==> src/rtl/instr_sequencer.sv <==
// Program sequencer: replays a program held in on-chip RAM onto the processor's
// mode/F/address/data inputs, one instruction per clock.
module instr_sequencer #(
  parameter int unsigned DEPTH = 64,
  parameter int unsigned AW    = 6,
  parameter int unsigned CW    = 16
) (
  input  logic          clk,
  input  logic          rst,
  input  logic          prog_we,
  input  logic [AW-1:0] prog_addr,
  input  logic [31:0]   prog_data,
  input  logic          start,
  input  logic          hold,
  output logic          busy,
  output logic          done,
  output logic [CW-1:0] instr_count,
  output logic          mode,
  output logic [2:0]    F,
  output logic [4:0]    read_addr1,
  output logic [4:0]    read_addr2,
  output logic [4:0]    dest_addr,
  output logic [4:0]    store_addr,
  output logic [31:0]   store_data
);

  typedef enum logic [1:0] {StIdle, StRun, StDone} state_e;

  localparam logic [AW-1:0] LastAddr = AW'(DEPTH - 1);

  state_e        state_q;
  logic [31:0]   ram_q [DEPTH];
  logic [31:0]   ir_q;
  logic          ir_valid_q;
  logic          ir_last_q;
  logic [AW-1:0] pc_q;
  logic          advance;
  logic          prog_ok;
  logic          unused_ir;

  assign advance   = (state_q == StRun) && !hold;
  assign prog_ok   = prog_we && !rst && (state_q != StRun);
  assign unused_ir = ir_q[26];

  // Synchronous-read program RAM; the fetched word is frozen while held.
  always_ff @(posedge clk) begin
    if (prog_ok) ram_q[prog_addr] <= prog_data;
    if (advance) ir_q <= ram_q[pc_q];
  end

  always_ff @(posedge clk) begin
    if (rst) begin
      state_q     <= StIdle;
      busy        <= 1'b0;
      done        <= 1'b0;
      instr_count <= '0;
      pc_q        <= '0;
      ir_valid_q  <= 1'b0;
      ir_last_q   <= 1'b0;
      mode        <= 1'b1;
      F           <= '0;
      read_addr1  <= '0;
      read_addr2  <= '0;
      dest_addr   <= '0;
      store_addr  <= '0;
      store_data  <= '0;
    end else begin
      // Idle bus (harmless store of 0 to r0) unless an instruction issues below.
      mode       <= 1'b1;
      F          <= '0;
      read_addr1 <= '0;
      read_addr2 <= '0;
      dest_addr  <= '0;
      store_addr <= '0;
      store_data <= '0;
      unique case (state_q)
        StIdle, StDone: begin
          if (start) begin
            state_q     <= StRun;
            busy        <= 1'b1;
            done        <= 1'b0;
            instr_count <= '0;
            pc_q        <= '0;
            ir_valid_q  <= 1'b0;
            ir_last_q   <= 1'b0;
          end else if (prog_ok) begin
            state_q <= StIdle;
            done    <= 1'b0;
          end
        end
        StRun: begin
          if (!hold) begin
            pc_q       <= pc_q + 1'b1;
            ir_valid_q <= 1'b1;
            ir_last_q  <= (pc_q == LastAddr);
            if (ir_valid_q) begin
              case (ir_q[31:30])
                2'b01: begin
                  store_addr <= ir_q[25:21];
                  store_data <= {16'b0, ir_q[15:0]};
                  if (instr_count != '1) instr_count <= instr_count + 1'b1;
                end
                2'b10: begin
                  mode       <= 1'b0;
                  F          <= ir_q[29:27];
                  dest_addr  <= ir_q[25:21];
                  read_addr1 <= ir_q[20:16];
                  read_addr2 <= ir_q[15:11];
                  if (instr_count != '1) instr_count <= instr_count + 1'b1;
                end
                default: ;
              endcase
              // HALT or the final RAM word ends the run; pc never wraps into a reissue.
              if (ir_q[31:30] == 2'b11 || ir_last_q) begin
                state_q <= StDone;
                busy    <= 1'b0;
                done    <= 1'b1;
              end
            end
          end
        end
        default: state_q <= StIdle;
      endcase
    end
  end

endmodule

==> config.mk <==
export PLATFORM = asap7
export DESIGN_NAME = instr_sequencer
export DESIGN_NICKNAME = d
export VERILOG_FILES = /design/src/rtl/instr_sequencer.sv
export SDC_FILE = /design/constraint.sdc
export NUM_CORES = 2
export LEC_CHECK = 0
export BUFFER_PORTS_ARGS = -buffer_cell BUFx4_ASAP7_75t_R
export CELL_PAD_IN_SITES_DETAIL_PLACEMENT = 1
export CELL_PAD_IN_SITES_GLOBAL_PLACEMENT = 1
export CORE_UTILIZATION = 32
export CORNER = BC
export DETAILED_ROUTE_END_ITERATION = 16
export PLACE_DENSITY = 0.53
export SLEW_MARGIN = 20
export SYNTH_ARGS = -nofsm -noshare
export SYNTH_HDL_FRONTEND = slang
export SYNTH_SLANG_ARGS = --single-unit
==> constraint.sdc <==
# times in ps, capacitances in fF
create_clock -name clk -period 469 [get_ports clk]
set_clock_uncertainty 10 [all_clocks]
set_input_delay 93.8 -clock clk [delete_from_list [all_inputs] [get_ports clk]]
set_output_delay 93.8 -clock clk [all_outputs]
set_load 5 [all_outputs]
## Word-level counts from Yosys, hierarchy flattened

Memory sizes are Yosys's and may differ from the RTL's. A register that Yosys moved wholly into a read port is not among the register bits.
Cells that the tools add are included.

- Add/subtract/negate cells: 2
- Equal/unequal tests: 15
- Muxes and demuxes: 34
- Bitwise operators: 4
- Reductions and logical operators: 18

Operators by type and width:

| cell | count |
|---|---|
| 16-bit two-way mux | 5 |
| 16-bit case mux with 2 select lines | 1 |
| 16-bit by 1-bit adder with 16-bit output, second input constant | 1 |
| 16-bit != test, second input constant | 1 |
| 1-bit two-way mux | 15 |
| 6-bit two-way mux | 2 |
| 6-bit case mux with 2 select lines | 1 |
| 2-bit two-way mux | 5 |
| 5-bit AND reduction | 2 |
| 5-bit OR reduction | 2 |
| 2-bit != test, second input constant | 4 |
| 1-bit case mux with 2 select lines | 4 |
| 6-bit by 1-bit adder with 6-bit output, second input constant | 1 |
| 2-bit equality test, second input constant | 3 |
| 6-bit equality test, second input constant | 1 |
| 2-bit by 1-bit != test with 1-bit output, second input constant | 3 |
| 6-bit AND reduction | 1 |
| 2-bit by 1-bit equality test with 1-bit output, second input constant | 2 |
| 1-bit inverter | 4 |
| 2-bit case mux with 2 select lines | 1 |
| 4-bit AND reduction | 1 |
| 2-bit OR reduction | 2 |
| 4-bit OR reduction | 1 |
| 1-bit logical AND | 3 |
| 6 further kinds | 7 |

- Register bits: 84
- Memory bits (writable): 2048
- Bits of input ports: 43
- Output and inout port bits: 74
- Logic and storage cells: 89
- Memories kept: 1

Memory list:

| memory | words | width | read ports | clocked after Yosys merged registers in | write ports | RTL line | text |
|---|---|---|---|---|---|---|---|
| ram_q | 64 | 32 | 1 | 1 | 1 | 32 | `logic [31:0] ram_q [DEPTH];` |

## Depth between registers and ports, before layout

- Word-level depth: 6
- Mapped depth: 11
- Mapped depth without buffers: 7

## Worst setup path after synthesis

OpenSTA, ideal clock, no wires.

- Path type: input to register
- From: input rst
- To: memory ram_q[59][10]
- Setup time: 15.0 ps
- Arrival: 270.7 ps
- Data required time: 444.0 ps
- Slack: 173.2 ps
- Stages on the path: 9
- Buffers on the path: 4
- Cells stage by stage: INVx1 AND4x1 BUFx6f AND3x1 BUFx6f AND4x1 BUFx6f BUFx3 AO21x2

- Word-level cells in the longest chain between the ends: 5

RTL lines:

| what | RTL line | text |
|---|---|---|
| start, declared | 9 | `input logic rst,` |
| 1-bit zero test | 42 | `assign prog_ok = prog_we && !rst && (state_q != StRun);` |
| 1-bit logical AND (2 in series) | 42 |  |
| 1-bit two-way mux | 47 | `if (prog_ok) ram_q[prog_addr] <= prog_data;` |
| 1-bit two-way mux (implied by the code) | 47 |  |
| end, declared | 32 |  |

No other way between the ends.

==> metrics <==
setup ws final=50.33 ps; IO Port Bufs=99; RSZ-0062 raised after global routing=no; Max VDD drop=7343 µV; M3 wire len=19070 µm; crit path time final=418.7 ps; TritonCTS clock tree=done; DRT iter0 DRCs=2019; share of post-route cells with drive strength above 1=0.1784; origin of the critical flop-to-flop path=pc_q[2]; Setup CP Type=reg -> reg; global-route usage over all layers=0.1018; synthesized area=0.001359 mm²; CP cell instances=AND2x4, BUFx6f, OA211x2, OR4x1, AO22x1, AO21x1, AO221x1; CP peak stage delay=83 ps; Mapped Cells=10680; cell taking the most area after synthesis=DFFHQNx1; Detailed Place HPWL=25120 µm; routed wl M4=2627 µm; nets=10340; crit path launch type=flip-flop; worst-margin pin slew=277.7 ps; Avg WL per Cell=3.563 µm; Min-Delay Path Class=in -> reg; CP max FO=46; clock latency on the worst-skew pair=107 ps; Clock power frac=0.380; Max-Cap Viols=0; Worst Path Arrival=504 ps; Clock Tree Buf Depth=4; Final ANT Viol Nets=0; Die Y=67.17 µm; first-pass GRT wire length=55450 µm; sequential fraction of the synthesis area=0.4470; CP endpoint kind=flip-flop; Min-Delay Startpoint=prog_data[20]; largest net degree at the start of global routing=66; drt pass-1 iters=6; Worst Path Buf+Inv=1; Initial Utilization=0.3207; vias in the first global route=83360; flop and latch count out of synthesis=2083; sw frac=0.2404; number of synthesis warnings=1; CTS sink cnt=2083; Yosys top cell area share=0.4470; CTS Root Cell=BUFx16f; final setup violating endpoints=0; grt ovf=0; worst relative slew slack=0.1323; antenna fix cells=0; GPL Wtd Cong=0.5651; setup TNS=0 ps; IO Pins=117; M2 WL=17390 µm; Num CTS Buffers=118; final wirelength=39580 µm; Avg Inst Size Synth=0.1272 µm²; Die ar.=0.004511 mm²; post-route insts no fill=11110; status=complete, no violations; clk slew on worst S/H paths=14 ps; max frequency=2.388 GHz; Syn-to-layout area delta=5.050%; final slew viol count=0; Worst Path Required=554 ps; Leakage=966.6 nW; via count=91590; sequential share of power=0.490; H-tree depth=3; drt via density=8.245; Inst Count DP=10880; Worst Setup SP=pc_q[2]; delay-heaviest family, CP=compound AO/OA/AOI/OAI gates; Rows=241; Yosys cell types=39; Crit-path slowest cell=DFFHQNx1; final hold viol count=0; DRC viols=0; Pint=0.01341 W; synth top area cells=DFFHQNx1 (45%), NOR2x1 (13%), AO21x1 (13%), NAND2x1 (8.9%), OA211x2 (5.2%); NetSw=0.004245 W; Die W=67.17 µm; Core Box Area=0.004238 mm²; final worst path period share=0.8927; Logic pwr share=0.130; P per Cell Area=12370 mW/mm²; Setup WS pre-CTS=62.89 ps
[layer usage]
metal | vias up | global-route usage | share of wire
M1 | 34470 | - | -
M2 | 53580 | 0.2505 | 0.44
M3 | 3273 | 0.2107 | 0.48
M4 | 268 | 0.02279 | 0.066
M5 | 4 | 0.009470 | 0.013
M6 | 0 | 0 | 0
M7 | - | 0 | 0
[area by class of cell]
cell class	count	area, µm²
Fill cell	22430	2810
Multi-Input combinational cell	6879	643.2
Sequential cell	2083	607.5
Clock buffer	189	64.95
Timing Repair Buffer	501	57.12
Inverter	694	30.81
Tap cell	725	21.14
Clock inverter	22	2.216
Tie cell	16	0.6998
[through the flow]
step | total power, W | hold slack (ps) | utilization | area (µm²)
after floorplan | 0.01086 | 25.98 | - | 1360
after global placement | 0.01111 | 27.49 | 0.3199 | 1355
after detailed placement | 0.01115 | 28.08 | 0.3199 | 1356
after CTS | 0.01773 | 0.1743 | 0.3360 | 1424
after global routing | 0.01809 | 6.374 | 0.3369 | 1428
final | 0.01765 | 18.75 | 0.3369 | 1428
[cells in the final DEF (no fill, tap or decap), drive strengths merged, types with 4 or more instances in the layout]
cell	n
XNOR2	5
AO32	7
AND2	85
OR4	183
OR5	9
NAND2	1390
AO33	191
OR3	40
AO221	19
BUF	690
OA21	91
AO21	2079
AND4	28
OAI21	13
NOR2	2039
DFFHQN	2083
INV	714
AOI21	4
OR2	7
AND5	4
TIELO	16
AND3	50
AO22	19
OA211	611
[registers in the layout (all words and copies together), names as in the netlist, 3 cells and up]
name	cells
ram_q	1984
ir_q	31
instr_count	16
store_data	16
pc_q	6
dest_addr	5
read_addr1	5
read_addr2	5
store_addr	5
F	3
[synthesized netlist by cell type (all sizes together)]
cell type and count:
AO22 19, XNOR2 5, TIELO 1, AO33 191
AND4 28, OR5 9, OR3 40, OR2 7
NOR2 2039, AND3 50, AO21 2079, INV 694
AO32 7, AOI21 4, BUF 1027, AO31 1
AO221 19, NAND2 1390, OA211 611, XOR2 1
OR4 183, OA21 91, AND5 4, AND2 85
OA31 1, OAI22 2, OAI21 13, DFFHQN 2083
[worst reg2reg max path, stage delays in order, from the launching register on]
cell and delay [ps]:
DFFHQNx1 83, AND2x4 59, BUFx6f 85, OA211x2 57
OR4x1 27, AO22x1 26, AO21x1 32, AO221x1 32
[power groups by stage]
| stage | registers (W) | logic [W] | clock network, W |
|---|---|---|---|
| finish | 0.00865 | 0.00229 | 0.00671 |
| global route | 0.00868 | 0.00242 | 0.00699 |
| CTS | 0.00865 | 0.00229 | 0.00679 |
| detailed placement | 0.00888 | 0.00227 | 0 |
| global placement | 0.00887 | 0.00225 | 0 |
| floorplan | 0.00881 | 0.00205 | 0 |
[timing repair]
action,in CTS,in global routing
hold endpoints to repair,17,5
setup buffers,0,0
resized for setup,0,0
hold buffers,10,1
[kinds of logic after synthesis]
group	Yosys count	synth area share
AO/OA/AOI/OAI	3038	0.2213
XOR/XNOR	6	0.0007081
buffers and inverters	1721	0.08028
flip-flops	2083	0.4470
other	1	0.00003219
AND/OR/NAND/NOR	3835	0.2507
[worst paths after layout]
check        depth (start not counted)  slack [ps]             to
max                                  7          50        ir_q[1]
min                                  2          19  ram_q[32][20]
max reg2reg                          7          50        ir_q[1]
min reg2reg                          1          26  store_data[6]
Power figures use the tool's default switching activity.
